==> src/rtl/z16_instr_loader.sv <==
// Boot-time loader for the Z16 instruction memory: turns a count/words/checksum
// byte stream into little-endian 16-bit writes and holds the CPU until a clean load.
module z16_instr_loader #(
  parameter int DEPTH = 11
) (
  input  logic        i_clk,
  input  logic        i_rst,
  input  logic        i_start,
  input  logic [7:0]  i_rx_data,
  input  logic        i_rx_valid,
  output logic        o_rx_ready,
  output logic        o_we,
  output logic [15:0] o_waddr,
  output logic [15:0] o_wdata,
  output logic        o_busy,
  output logic        o_done,
  output logic        o_err,
  output logic        o_cpu_hold
);

  localparam int IW = $clog2(DEPTH + 1);

  typedef enum logic [3:0] {
    S_IDLE, S_LEN_LO, S_LEN_HI, S_DAT_LO, S_DAT_HI, S_WRITE, S_CHK, S_DONE, S_ERR
  } state_t;

  state_t      state_reg, state_next;
  logic [15:0] cnt_reg, cnt_next;
  logic [IW-1:0] idx_reg, idx_next;
  logic [7:0]  chk_reg, chk_next;
  logic [7:0]  lo_reg, lo_next;
  logic [15:0] waddr_reg, waddr_next;
  logic [15:0] wdata_reg, wdata_next;
  logic        xfer;
  logic [15:0] len_full;
  logic [15:0] idx_inc;

  assign xfer     = i_rx_valid && o_rx_ready;
  assign len_full = {i_rx_data, cnt_reg[7:0]};
  assign idx_inc  = {{(16-IW){1'b0}}, idx_reg} + 16'd1;

  always_ff @(posedge i_clk) begin
    if (i_rst) begin
      state_reg <= S_IDLE;
      cnt_reg   <= '0;
      idx_reg   <= '0;
      chk_reg   <= '0;
      lo_reg    <= '0;
      waddr_reg <= '0;
      wdata_reg <= '0;
    end else begin
      state_reg <= state_next;
      cnt_reg   <= cnt_next;
      idx_reg   <= idx_next;
      chk_reg   <= chk_next;
      lo_reg    <= lo_next;
      waddr_reg <= waddr_next;
      wdata_reg <= wdata_next;
    end
  end

  always_comb begin
    state_next = state_reg;
    cnt_next   = cnt_reg;
    idx_next   = idx_reg;
    chk_next   = chk_reg;
    lo_next    = lo_reg;
    waddr_next = waddr_reg;
    wdata_next = wdata_reg;
    o_rx_ready = 1'b0;
    o_we       = 1'b0;

    case (state_reg)
      S_IDLE, S_DONE, S_ERR: begin
        if (i_start) begin
          state_next = S_LEN_LO;
          idx_next   = '0;
          chk_next   = '0;
        end
      end
      S_LEN_LO: begin
        o_rx_ready = 1'b1;
        if (xfer) begin
          cnt_next   = {cnt_reg[15:8], i_rx_data};
          state_next = S_LEN_HI;
        end
      end
      S_LEN_HI: begin
        o_rx_ready = 1'b1;
        if (xfer) begin
          cnt_next = len_full;
          if (len_full > 16'(DEPTH))
            state_next = S_ERR;
          else if (len_full == 16'd0)
            state_next = S_CHK;
          else
            state_next = S_DAT_LO;
        end
      end
      S_DAT_LO: begin
        o_rx_ready = 1'b1;
        if (xfer) begin
          lo_next    = i_rx_data;
          chk_next   = chk_reg ^ i_rx_data;
          state_next = S_DAT_HI;
        end
      end
      S_DAT_HI: begin
        o_rx_ready = 1'b1;
        if (xfer) begin
          // Address/data are latched here so they are valid during WRITE and
          // then simply hold until the next word.
          chk_next   = chk_reg ^ i_rx_data;
          waddr_next = {{(15-IW){1'b0}}, idx_reg, 1'b0};
          wdata_next = {i_rx_data, lo_reg};
          state_next = S_WRITE;
        end
      end
      S_WRITE: begin
        o_we     = 1'b1;
        idx_next = idx_reg + 1'b1;
        state_next = (idx_inc == cnt_reg) ? S_CHK : S_DAT_LO;
      end
      S_CHK: begin
        o_rx_ready = 1'b1;
        if (xfer)
          state_next = (i_rx_data == chk_reg) ? S_DONE : S_ERR;
      end
      default: state_next = S_IDLE;
    endcase
  end

  assign o_waddr    = waddr_reg;
  assign o_wdata    = wdata_reg;
  assign o_busy     = !(state_reg == S_IDLE || state_reg == S_DONE || state_reg == S_ERR);
  assign o_done     = (state_reg == S_DONE);
  assign o_err      = (state_reg == S_ERR);
  assign o_cpu_hold = (state_reg != S_DONE);

endmodule

==> config.mk <==
export PLATFORM = ihp-sg13g2
export DESIGN_NAME = z16_instr_loader
export DESIGN_NICKNAME = d
export VERILOG_FILES = /design/src/rtl/z16_instr_loader.sv
export SDC_FILE = /design/constraint.sdc
export NUM_CORES = 1
export LEC_CHECK = 0
export CORE_MARGIN = 30
export CORE_UTILIZATION = 50
export DETAILED_ROUTE_END_ITERATION = 12
export DONT_BUFFER_PORTS = 1
export GPL_TIMING_DRIVEN = 0
export PLACE_DENSITY = 0.71
export SYNTH_ARGS = -nofsm -noshare
export SYNTH_HDL_FRONTEND = slang
export SYNTH_SLANG_ARGS = --single-unit
==> constraint.sdc <==
create_clock -name i_clk -period 2.85 [get_ports i_clk]
set_input_delay 0.1425 -clock i_clk [delete_from_list [all_inputs] [get_ports i_clk]]
set_output_delay 0.1425 -clock i_clk [all_outputs]
set_load 0.005 [all_outputs]
==> ihp-sg13g2_excerpts/config.mk <==
# Some lines of ihp-sg13g2/config.mk
# The design's config.mk overrides what is set with ?=.
export DONT_USE_CELLS += \
sg13g2_lgcp_1 \
sg13g2_sighold \
sg13g2_slgcp_1 \
sg13g2_dfrbp_2
export CORE_MARGIN ?= 17.5
export PLACE_DENSITY ?= 0.65
export MIN_ROUTING_LAYER    ?= Metal2
export MAX_ROUTING_LAYER    ?= Metal5
==> ihp-sg13g2_excerpts/tech.lef <==
# Some lines of ihp-sg13g2/lef/sg13g2_tech.lef
LAYER Metal2
  TYPE ROUTING ;
  DIRECTION VERTICAL ;
  PITCH 0.48 ;
  WIDTH 0.20 ;
END Metal2
LAYER Metal3
  TYPE ROUTING ;
  DIRECTION HORIZONTAL ;
  PITCH 0.42 ;
  WIDTH 0.20 ;
END Metal3
LAYER Metal4
  TYPE ROUTING ;
  DIRECTION VERTICAL ;
  PITCH 0.48 ;
  WIDTH 0.20 ;
END Metal4
LAYER Metal5
  TYPE ROUTING ;
  DIRECTION HORIZONTAL ;
  PITCH 0.42 ;
  WIDTH 0.20 ;
END Metal5
# Some lines of ihp-sg13g2/lef/sg13g2_stdcell.lef
SITE CoreSite
  CLASS CORE ;
  SIZE 0.48 BY 3.78 ;
END CoreSite
==> ihp-sg13g2_excerpts/setRC.tcl <==
# Some lines of ihp-sg13g2/setRC.tcl
# Resistance in kohm and capacitance in pF, per um of wire. Final timing uses extracted values instead.
set_layer_rc -layer Metal2 -resistance 2.53519E-03 -capacitance 1.69121E-04
set_layer_rc -layer Metal3 -resistance 1.54329E-03 -capacitance 1.82832E-04
set_layer_rc -layer Metal4 -resistance 6.31424E-04 -capacitance 1.66454E-04
set_layer_rc -layer Metal5 -resistance 6.84051E-04 -capacitance 8.57431E-05
set_wire_rc -signal -resistance 2.07259E-03 -capacitance 1.73072E-04
set_wire_rc -clock -resistance 2.48603E-03 -capacitance 1.44812E-04
==> ihp-sg13g2_excerpts/cells.lib <==
/* Excerpt of the cell library that the flow read, with its values unchanged. Cells: for some kinds
   of gate, the type with the most instances after synthesis of run 1. Some cells of the worst setup
   path after layout of run 1 are included. Some of that path's arcs have their delay table, with
   only the index points near the path's slews and loads. Where several tables fit an arc's edges,
   the slowest sets its delay; tables that set no delay on this path are left out. Other cells,
   attributes and tables are omitted. */
/* ihp-sg13g2/lib/sg13g2_stdcell_typ_1p20V_25C.lib */
library (sg13g2_stdcell_typ_1p20V_25C) {
  delay_model : table_lookup;
  capacitive_load_unit (1,pf);
  leakage_power_unit : "1pW";
  time_unit : "1ns";
  voltage_unit : "1V";
  nom_temperature : 25;
  nom_voltage : 1.2;
  operating_conditions (sg13g2_stdcell_typ_1p20V_25C) {
    process : 1;
    temperature : 25;
    voltage : 1.2;
  }
  lu_table_template (TIMING_DELAY_7x7ds1) {
    variable_1 : input_net_transition;
    variable_2 : total_output_net_capacitance;
  }
  cell (sg13g2_a21oi_1) {
    area : 9.072;
    cell_leakage_power : 114.477;
    pin (Y) {
      direction : "output";
      function : "!((A1*A2)+B1)";
      max_capacitance : 0.3;
      timing () {
        related_pin : "A2";
        timing_sense : negative_unate;
        timing_type : combinational;
        cell_fall (TIMING_DELAY_7x7ds1) {
          index_1 ("0.0966, 0.174");
          index_2 ("0.001, 0.0234");
          values ( \
            "0.0725252, 0.175583", \
            "0.0914559, 0.207923" \
          );
        }
      }
    }
    pin (A1) {
      direction : "input";
      capacitance : 0.00301392;
      rise_capacitance : 0.00298592;
      fall_capacitance : 0.00304192;
    }
    pin (A2) {
      direction : "input";
      capacitance : 0.00304949;
      rise_capacitance : 0.00309582;
      fall_capacitance : 0.00300316;
    }
    pin (B1) {
      direction : "input";
      capacitance : 0.00287829;
      rise_capacitance : 0.0029488;
      fall_capacitance : 0.00280779;
    }
  }
  cell (sg13g2_buf_1) {
    area : 7.2576;
    cell_leakage_power : 110.317;
    pin (X) {
      direction : "output";
      function : "A";
      max_capacitance : 0.3;
    }
    pin (A) {
      direction : "input";
      capacitance : 0.00226339;
      rise_capacitance : 0.00229273;
      fall_capacitance : 0.00223405;
    }
  }
  cell (sg13g2_buf_4) {
    area : 14.5152;
    pin (X) {
      direction : "output";
      function : "A";
      max_capacitance : 1.2;
      timing () {
        related_pin : "A";
        timing_sense : positive_unate;
        timing_type : combinational;
        cell_rise (TIMING_DELAY_7x7ds1) {
          index_1 ("0.0186, 0.0966");
          index_2 ("0.001, 0.0936");
          values ( \
            "0.0708627, 0.146472", \
            "0.112562, 0.189354" \
          );
        }
      }
    }
    pin (A) {
      direction : "input";
      capacitance : 0.00370215;
      rise_capacitance : 0.0038592;
      fall_capacitance : 0.00354511;
    }
  }
  cell (sg13g2_dfrbpq_1) {
    area : 48.9888;
    cell_leakage_power : 510.516;
    pin (Q) {
      direction : "output";
      function : "IQ";
      max_capacitance : 0.3;
    }
    pin (CLK) {
      direction : "input";
      capacitance : 0.00276968;
      rise_capacitance : 0.00296935;
      fall_capacitance : 0.00253673;
    }
    pin (D) {
      direction : "input";
      capacitance : 0.00141962;
      rise_capacitance : 0.00140953;
      fall_capacitance : 0.00142972;
    }
    pin (RESET_B) {
      direction : "input";
      capacitance : 0.00508666;
      rise_capacitance : 0.00509659;
      fall_capacitance : 0.00507838;
    }
    ff (IQ,IQN) {
      clear : "RESET_B'";
      clocked_on : "CLK";
      next_state : "D";
    }
  }
  cell (sg13g2_nand2_1) {
    area : 7.2576;
    cell_leakage_power : 81.2456;
    pin (Y) {
      direction : "output";
      function : "!(A*B)";
      max_capacitance : 0.3;
    }
    pin (A) {
      direction : "input";
      capacitance : 0.00288593;
      rise_capacitance : 0.00292764;
      fall_capacitance : 0.00284422;
    }
    pin (B) {
      direction : "input";
      capacitance : 0.00297812;
      rise_capacitance : 0.00309603;
      fall_capacitance : 0.0028602;
    }
  }
  cell (sg13g2_nand3b_1) {
    area : 12.7008;
    pin (Y) {
      direction : "output";
      function : "!(!A_N*B*C)";
      max_capacitance : 0.3;
      timing () {
        related_pin : "B";
        timing_sense : negative_unate;
        timing_type : combinational;
        cell_fall (TIMING_DELAY_7x7ds1) {
          index_1 ("0.174, 0.3294, 0.6408");
          index_2 ("0.001, 0.0234, 0.039, 0.0648");
          values ( \
            "0.0980159, 0.25704, 0.352557, 0.507577", \
            "0.121287, 0.31072, 0.413477, 0.572987", \
            "0.153734, 0.397579, 0.516569, 0.692803" \
          );
        }
      }
    }
    pin (A_N) {
      direction : "input";
      capacitance : 0.00222256;
      rise_capacitance : 0.00225252;
      fall_capacitance : 0.00219259;
    }
    pin (B) {
      direction : "input";
      capacitance : 0.00297309;
      rise_capacitance : 0.00307879;
      fall_capacitance : 0.00286738;
    }
    pin (C) {
      direction : "input";
      capacitance : 0.00298984;
      rise_capacitance : 0.00311115;
      fall_capacitance : 0.00286853;
    }
  }
  cell (sg13g2_nor2_1) {
    area : 7.2576;
    cell_leakage_power : 82.9235;
    pin (Y) {
      direction : "output";
      function : "!(A+B)";
      max_capacitance : 0.3;
    }
    pin (A) {
      direction : "input";
      capacitance : 0.00304068;
      rise_capacitance : 0.00301218;
      fall_capacitance : 0.00306918;
    }
    pin (B) {
      direction : "input";
      capacitance : 0.00291906;
      rise_capacitance : 0.00299277;
      fall_capacitance : 0.00284534;
    }
  }
  cell (sg13g2_o21ai_1) {
    area : 9.072;
    pin (Y) {
      direction : "output";
      function : "!((A1+A2)*B1)";
      max_capacitance : 0.3;
      timing () {
        related_pin : "B1";
        timing_sense : negative_unate;
        timing_type : combinational;
        when : "(!A1 * A2)";
        cell_rise (TIMING_DELAY_7x7ds1) {
          index_1 ("0.0186, 0.0966");
          index_2 ("0.001, 0.0234");
          values ( \
            "0.0262113, 0.103863", \
            "0.049992, 0.147256" \
          );
        }
      }
    }
    pin (A1) {
      direction : "input";
      capacitance : 0.00337155;
      rise_capacitance : 0.00346418;
      fall_capacitance : 0.00327892;
    }
    pin (A2) {
      direction : "input";
      capacitance : 0.0033406;
      rise_capacitance : 0.00352754;
      fall_capacitance : 0.00315366;
    }
    pin (B1) {
      direction : "input";
      capacitance : 0.00320963;
      rise_capacitance : 0.00329962;
      fall_capacitance : 0.00311964;
    }
  }
}
# Word-level counts from Yosys, hierarchy flattened
# Cells that the tools add are included.
dict set report word_totals {
  out_inout_bits 38
  register_bits 60
  wordCells 71
}
dict set report op_classes {
  reduce_logical 18
  muxes 21
  eq_ne 18
  n_lt_le_gt_ge 1
  bitwise 3
  add_sub_neg 2
}
# cell n
set op_table {}
lappend op_table {{4-bit two-way mux} 9}
lappend op_table {{16-bit case mux with 2 select lines} 1}
lappend op_table {{4-bit case mux with 7 select lines} 1}
lappend op_table {{8-bit two-way mux} 3}
lappend op_table {{4-bit by 3-bit == test with 1-bit output, second input constant} 4}
lappend op_table {{5-bit by 16-bit == test with 1-bit output} 1}
lappend op_table {{16-bit by 4-bit > comparator with 1-bit output, second input constant} 1}
lappend op_table {{16-bit logical NOT} 1}
lappend op_table {{16-bit two-way mux} 1}
lappend op_table {{8-bit case mux with 2 select lines} 1}
lappend op_table {{2-bit != test, second input constant} 6}
lappend op_table {{3-bit AND reduction} 3}
lappend op_table {{4-bit by 2-bit == test with 1-bit output, second input constant} 2}
lappend op_table {{8-bit == test} 1}
lappend op_table {{4-bit case mux with 2 select lines} 1}
lappend op_table {{8-bit bitwise XOR} 1}
lappend op_table {{3-bit two-way mux} 2}
lappend op_table {{2-bit AND reduction} 3}
lappend op_table {{6-bit AND reduction} 1}
lappend op_table {{4-bit by 1-bit adder with 5-bit output, second input constant} 1}
lappend op_table {{5-bit OR reduction} 1}
lappend op_table {{4-bit by 1-bit adder with 4-bit output, second input constant} 1}
lappend op_table {{4-bit by 1-bit == test with 1-bit output, second input constant} 1}
lappend op_table {{4-bit == test, second input constant} 1}
lappend op_table {{11 further kinds} 15}

# Longest topological paths before layout
# Gate-level depths: netlist of run 1.
dict set report depth {
  word_depth 6
  depth_mapped 8
  mapped_depth_nobuf 7
}

# Worst setup path before layout of run 1
# Ideal clock, no wire load.
dict set report synth_path {
  kind {reg-to-reg}
  startpoint {reg state_reg[0]}
  endpoint {reg chk_reg[7]}
  setup_ns 0.126
  stages_incl_launch_ff 9
  t_required_ns 2.724
  slack_ns 1.788
  arrival_time_ns 0.936
  path_cell_list {dfrbpq_1 buf_4 nand3b_1 or2_1 o21ai_1 a22oi_1 buf_4 o21ai_1 a21oi_1}
}
dict set report synth_between {
  elab_chain_len 6
  word_cells_on_any_way 18
  cone_classes {eq/ne (9); mux (2); reduce/logical (7)}
}
# item line_no
set synth_lines {}
lappend synth_lines {{from (decl)} 27} ;# state_t state_reg, state_next;
lappend synth_lines {{from (signal assigned)} 52} ;# state_reg <= state_next;
lappend synth_lines {{4-bit by 1-bit == test with 1-bit output, or another cell as far along} 73} ;# case (state_reg)
lappend synth_lines {{5-bit OR reduction (no source line)} n/a}
lappend synth_lines {{1-bit two-way mux} 73}
lappend synth_lines {{1-bit logical AND} 38} ;# assign xfer = i_rx_valid && o_rx_ready;
lappend synth_lines {{2-bit by 1-bit != test with 1-bit output (no source line)} n/a}
lappend synth_lines {{3-bit AND reduction (no source line)} n/a}
lappend synth_lines {{to (signal assigned)} 55} ;# chk_reg <= chk_next;
lappend synth_lines {{to (decl)} 30} ;# logic [7:0] chk_reg, chk_next;
# Several ways; a longest one is shown, not always the timed one.
# A chain may end at the register's enable or synchronous reset.

# Final worst setup path of run 1
dict set report layout_path {
  startpoint {reg state_reg[0]}
  endpoint {reg chk_reg[1]}
}
# The elaborated chain is that of the path after synthesis.

# Cells and area after synthesis of run 1, for the excerpt's cell types
# lib_cell n area_um2
set synth_cells_by_type {}
lappend synth_cells_by_type {nand2_1 78 566.1}
lappend synth_cells_by_type {a21oi_1 61 553.4}
lappend synth_cells_by_type {dfrbpq_1 60 2939.3}
lappend synth_cells_by_type {nor2_1 26 188.7}
lappend synth_cells_by_type {buf_1 25 181.4}
lappend synth_cells_by_type {o21ai_1 15 136.1}
lappend synth_cells_by_type {nand3b_1 10 127.0}
lappend synth_cells_by_type {buf_4 7 101.6}
lappend synth_cells_by_type {{types not in the excerpt (29)} 108 1211.8}
lappend synth_cells_by_type {{all cells} 390 6005.4}

# Slew, load and delay along the final worst setup path of run 1
# With extracted wires. A load is pins plus wire; the timer also models wire resistance, so a delay can differ from the table's value at that load.
dict set report layout_launch {
  kind {reg-to-reg}
  launch_clk_at_ns 0.3385
}
# lib_cell pins edges input_wire_delay_ns input_transition_ns load_pF cell_delay_ns
set layout_arcs {}
lappend layout_arcs {dfrbpq_1 CLK->Q rise->rise 0.0000 0.0312 0.0147 0.2023}
lappend layout_arcs {buf_4 A->X rise->rise 0.0001 0.0681 0.0122 0.1065}
lappend layout_arcs {buf_1 A->X rise->rise 0.0001 0.0312 0.0425 0.1739}
lappend layout_arcs {nand3b_1 B->Y rise->fall 0.0004 0.1781 0.0284 0.2890}
lappend layout_arcs {or2_1 B->X fall->fall 0.0002 0.2594 0.0040 0.1680}
lappend layout_arcs {o21ai_1 B1->Y fall->rise 0.0000 0.0377 0.0040 0.0431}
lappend layout_arcs {a22oi_1 B1->Y rise->fall 0.0000 0.0817 0.0118 0.1097}
lappend layout_arcs {buf_4 A->X fall->fall 0.0002 0.1094 0.0446 0.1345}
lappend layout_arcs {o21ai_1 A1->Y fall->rise 0.0007 0.0495 0.0062 0.1147}
lappend layout_arcs {a21oi_1 A2->Y rise->fall 0.0001 0.0974 0.0036 0.0847}
dict set report layout_capture {
  arrival_time_ns 1.7669
  t_required_ns 3.0588
  slack_ns 1.2919
}

==> out/metrics.cfg, run 1 <==
[min_path]
hold_path.class=in -> reg
holdCritStartpoint=i_rx_data[7]
whs_endpoint=chk_reg[7]
hold_depth=3

[drt]
drc_errors=0
num_vias=2918
drtIter0Drc=168
routedWlPerCell_microns=25.0
dr.pass1.iters=4
drtAntennaViolNets=0
drt_wl_total_mm=12.7
vias_per_cell=5.77

[clock_network]
numCtsBuffers=17
cts_max_path_buffers=2
cts-root-buf=buf_4
clkLatencyLatePin_ns=0.34
post-cts-setup-buffer-count=0
cts_resized=0
htree_num_levels=4
clk_pin_slew_worst_paths_ns=0.03
cts.sink_count=60
cts_tree=built

[power]
ir_drop_uv=4730
power.density_nw_per_um2=340
fin_total_pwr_mw=2.45
power.leakage_nw=304

[sta]
drv_slew=0
drv_fanout=1
clock.fmax_mhz=642
timing.final.crit_share_pct=54.7
setup_viol=0
rsz0062_at_grt=no
tns_ns=0
setup_slack_ns=1.29
hold_viol_final=0
relSlewSlack_pct=86.5
clock_skew_ns=0.00743
worst_pin_slew_ns=0.339
fin_crit_ns=1.56

[logic_synthesis]
yosys.area.top_type=dfrbpq_1
yosysWarningCount=1
synthDistinctLibCells=37
synth-seq-cells=60
syn_area_per_cell_sq_um=15.4
yosysSeqAreaShare_pct=48.9
syn_inst=390
yosysTopAreaCellShare_pct=48.9
synth_area_sq_um=6010
synth_area_leaders=dfrbpq_1, nand2_1, a21oi_1

[place]
gp_congestion=0.523
port_buffers=0
place_area_sq_um=6630
dp_slack_ns=1.37
place_hpwl_mm=9.49

[global_route]
grtUsagemetal4_pct=0.0624
grt_pass1_wl_mm=19.8
grt_max_degree=17
antenna_found_initial=0
grt.busiest_layer=Metal2
first_global_vias=2906
grtUsagemetal3_pct=10.1
globalRouteOverflowTotal=0
grt_usage_pct=6.23
metal2_usage_pct=15.3

[floorplan]
dieArea_sq_um=28800
rows=28
die_y_microns=170
die_w_microns=170
io_pins=50
initial_core_util_pct=52.1
tap_cells=0
core_sq_um=11500

[worst_setup_path]
r2r_start=state_reg[0]
cp.required_ns=3.06
cp-start-kind=register
r2r_end=chk_reg[1]
startpoint=state_reg[0]
worst_r2r_path_depth=9
critPathMaxFanout=8
criticalPathCategory=reg -> reg
crit_arrival_ns=1.77
crit_path_end_kind=register
reg2reg_slack_ns=1.29

[cells_and_area]
design_area_sq_um=7190
area_growth_pct=19.7
layout.nets=516
layout_commonest_cell=nand2_1
layout_common_cells=nand2_1, a21oi_1, dfrbpq_1, tiehi, buf_1
fillers=624
drive_above_1_share_pct=7.91
final_core_util_pct=62.4
antennaDiodeCount=0

[flow_run]
maxCapViolations=0

[status]
violations=fanout limit
outcome=finished, violations left

-- per-stage QoR --
step | std cells | hold WS [ns]
detailed placement | 476 | 0.266
global placement | 460 | 0.264
floorplan | 460 | 0.248
CTS | 505 | 0.00138
finish | 506 | 0.0260
global route | 506 | 0.00354
-- synthesized netlist by cell type, drive strengths merged --
master	count
nand2	79
buf	38
nor2	27
nand3b	10
mux2	1
and3	1
dlygate4sd2	1
nand3	19
a221oi	2
nor3	10
dfrbpq	60
or2	2
xnor2	9
a22oi	6
or3	1
nand2b	7
nor2b	5
and2	8
tielo	1
nor4	8
a21o	2
xor2	1
nand4	6
o21ai	15
tiehi	1
inv	9
a21oi	61
-- timing repair --
| item | CTS | global route |
|---|---|---|
| hold buffers | 8 | 1 |
| setup endpoints to repair | 0 | 0 |
| hold endpoints to repair | 23 | 1 |
-- critical path: stages (launching register included) --
cell,delay (ns)
dfrbpq_1,0.20
buf_4,0.11
buf_1,0.17
nand3b_1,0.29
or2_1,0.17
o21ai_1,0.04
a22oi_1,0.11
buf_4,0.13
o21ai_1,0.11
a21oi_1,0.08
-- how the worst max path moves through the flow --
stage	cells after the start	to	slack (ns)
3_5_place_dp	9	chk_reg[1]	1.37
5_1_grt	9	chk_reg[3]	1.21
4_1_cts	9	chk_reg[1]	1.36
6_report	9	chk_reg[1]	1.29
3_3_place_gp	8	chk_reg[7]	1.57
2_1_floorplan	8	chk_reg[7]	1.79
-- cell families after synthesis --
family | Yosys count | synth area share [%]
simple gates | 183 | 26.6
xor+xnor | 10 | 2.42
buf+inv | 48 | 8.04
compound gates | 86 | 13.5
other cells | 2 | 0.242
flops | 60 | 48.9
mux | 1 | 0.302
-- where the power goes --
group          total [mW]  internal (mW)  switching [mW]
sequential           1.29           1.25          0.0457
clock               0.674          0.427           0.247
combinational       0.482          0.190           0.292
total                2.45           1.86           0.585
-- cell type report --
cell class	instances	area (sq um)	area share, %
clock buffer	17	392	5.45
tie	72	523	7.27
multi-input combinational	280	2570	35.7
clock inverter	4	21.8	0.303
timing repair buffer	25	263	3.66
buffer	39	432	6.01
sequential	60	2940	40.9
inverter	9	50.8	0.707
-- routing by layer --
metal / vias up / share of wire (%) / wire, microns
Metal1: 1513 / - / -
Metal2: 1354 / 52 / 6550
Metal3: 51 / 46 / 5840
Metal4: 0 / 2.0 / 259
Metal5: - / 0 / 0
(Power assumes the default switching activity.)
==> inputs of run 2 (changes only) <==
Clock period 2.85 ns to 1.6 ns, I/O delays scaled along.
==> run 2 against run 1 <==
Net effect:
- the flow still finishes with violations (fanout limit)
- worst setup slack worse by 1.1 ns
- wire length is 0.12% lower
- count of clock-buffer cells in the layout unchanged
- die area stayed put
- via count fell by 0.10%
- register-to-register slack lost 1.1 ns
- flip-flop and latch count did not move
- global-route usage about the same
- cell area grew 0.61%
- core utilization up 0.38 points
==> out/metrics.cfg, run 2 (synthesized netlist as in run 1, its figures left out) <==
[sta]
drv_fanout=1
clock_skew_ns=0.00647
rsz0062_at_grt=no
setup_viol=0
drv_slew=0
setup_slack_ns=0.162
worst_pin_slew_ns=0.307
tns_ns=0
fin_crit_ns=1.44
relSlewSlack_pct=87.8
hold_viol_final=0
clock.fmax_mhz=696
timing.final.crit_share_pct=89.8

[floorplan]
core_sq_um=11500
tap_cells=0
rows=28
initial_core_util_pct=52.1
die_w_microns=170
io_pins=50
die_y_microns=170
dieArea_sq_um=28800

[power]
power.density_nw_per_um2=604
ir_drop_uv=7240
power.leakage_nw=302
fin_total_pwr_mw=4.37

[cells_and_area]
antennaDiodeCount=0
layout.nets=520
layout_commonest_cell=nand2_1
fillers=620
final_core_util_pct=62.7
layout_common_cells=nand2_1, a21oi_1, dfrbpq_1, tiehi, buf_1
area_growth_pct=20.5
drive_above_1_share_pct=8.24
design_area_sq_um=7230

[status]
outcome=finished, violations left
violations=fanout limit

[place]
place_area_sq_um=6630
dp_slack_ns=0.121
port_buffers=0
gp_congestion=0.523
place_hpwl_mm=9.49

[worst_setup_path]
crit_path_end_kind=register
criticalPathCategory=reg -> reg
cp-start-kind=register
slowest_stage=dfrbpq_1
worstPathCellList=buf_4, buf_1, nand3b_1, or2_1, o21ai_1, a22oi_1, buf_4, o21ai_1, a21oi_1
cp.required_ns=1.81
slowest_delay_ns=0.20
crit_arrival_ns=1.65
critPathMaxFanout=8

[flow_run]
maxCapViolations=0

[clock_network]
htree_num_levels=4
cts-root-buf=buf_4
clk_pin_slew_worst_paths_ns=0.03
clkLatencyLatePin_ns=0.34
cts_max_path_buffers=2
cts.sink_count=60
cts_tree=built
numCtsBuffers=17

[drt]
num_vias=2915
drt_wl_total_mm=12.6
drc_errors=0
routedWlPerCell_microns=24.8
drtIter0Drc=148
vias_per_cell=5.72
dr.pass1.iters=4
drtAntennaViolNets=0

[global_route]
grt_usage_pct=6.23
antenna_found_initial=0
grt_pass1_wl_mm=19.8
first_global_vias=2896
grt_max_degree=17
globalRouteOverflowTotal=0

[min_path]
hold_path.class=in -> reg

==> run 2: changes by cell type in the layout (fill, tap and decap cells not counted) <==
cell,change
nor2_1,-1
dlygate4sd3_1,+1
nor2_2,+1
buf_1,+2
buf_2,+1
==> run 2: layer usage <==
metal	vias up	global-route usage (%)	wire (microns)
Metal2	1321	15.3	6420
Metal3	75	10.1	5780
Metal1	1519	-	-
Metal4	0	0	437
Metal5	-	0	0
==> run 2: layout make-up <==
type                    instances  area (sq um)  area share (%)
clock inverters                 4          21.8           0.301
clock buffers                  17           392            5.42
inverters                       9          50.8           0.702
tie cells                      72           523            7.22
repair buffers                 29           303            4.19
multi-input cells             280          2570            35.6
plain buffers                  39           432            5.97
flip-flops and latches         60          2940            40.6
==> run 2: final timing paths <==
| path | from | to | slack (ns) | cells after the start |
|---|---|---|---|---|
| worst min-delay path | i_start | idx_reg[0] | 0.007 | 3 |
| worst max register to register | state_reg[0] | chk_reg[1] | 0.16 | 9 |
| worst min register to register | lo_reg[5] | o_wdata[5] | 0.29 | 2 |
| worst max-delay path | state_reg[0] | chk_reg[1] | 0.16 | 9 |
==> run 2: power breakdown <==
group          total, mW  switching [mW]  internal (mW)
clock               1.20           0.438          0.760
sequential          2.30          0.0817           2.22
combinational      0.870           0.523          0.347
==> run 2: through the flow <==
| stage | cells | hold slack (ns) |
|---|---|---|
| 6_report | 510 | 0.00740 |
| 5_1_grt | 510 | 0.000462 |
| 3_5_place_dp | 476 | 0.204 |
| 4_1_cts | 507 | 0.00148 |
| 3_3_place_gp | 460 | 0.201 |
| 2_1_floorplan | 460 | 0.186 |
==> run 2: what timing repair did <==
item | CTS | global route
hold buffers | 10 | 0
setup endpoints to repair | 0 | 10
gates resized for setup | 0 | 1
hold endpoints to repair | 43 | 0
setup buffers | 0 | 3
==> run 2: critical path: cells and delay by family (launching register included) <==
kind,cells,cell delay (ns)
flops,1,0.20
simple gates,2,0.34
buf+inv,3,0.42
compound gates,4,0.36
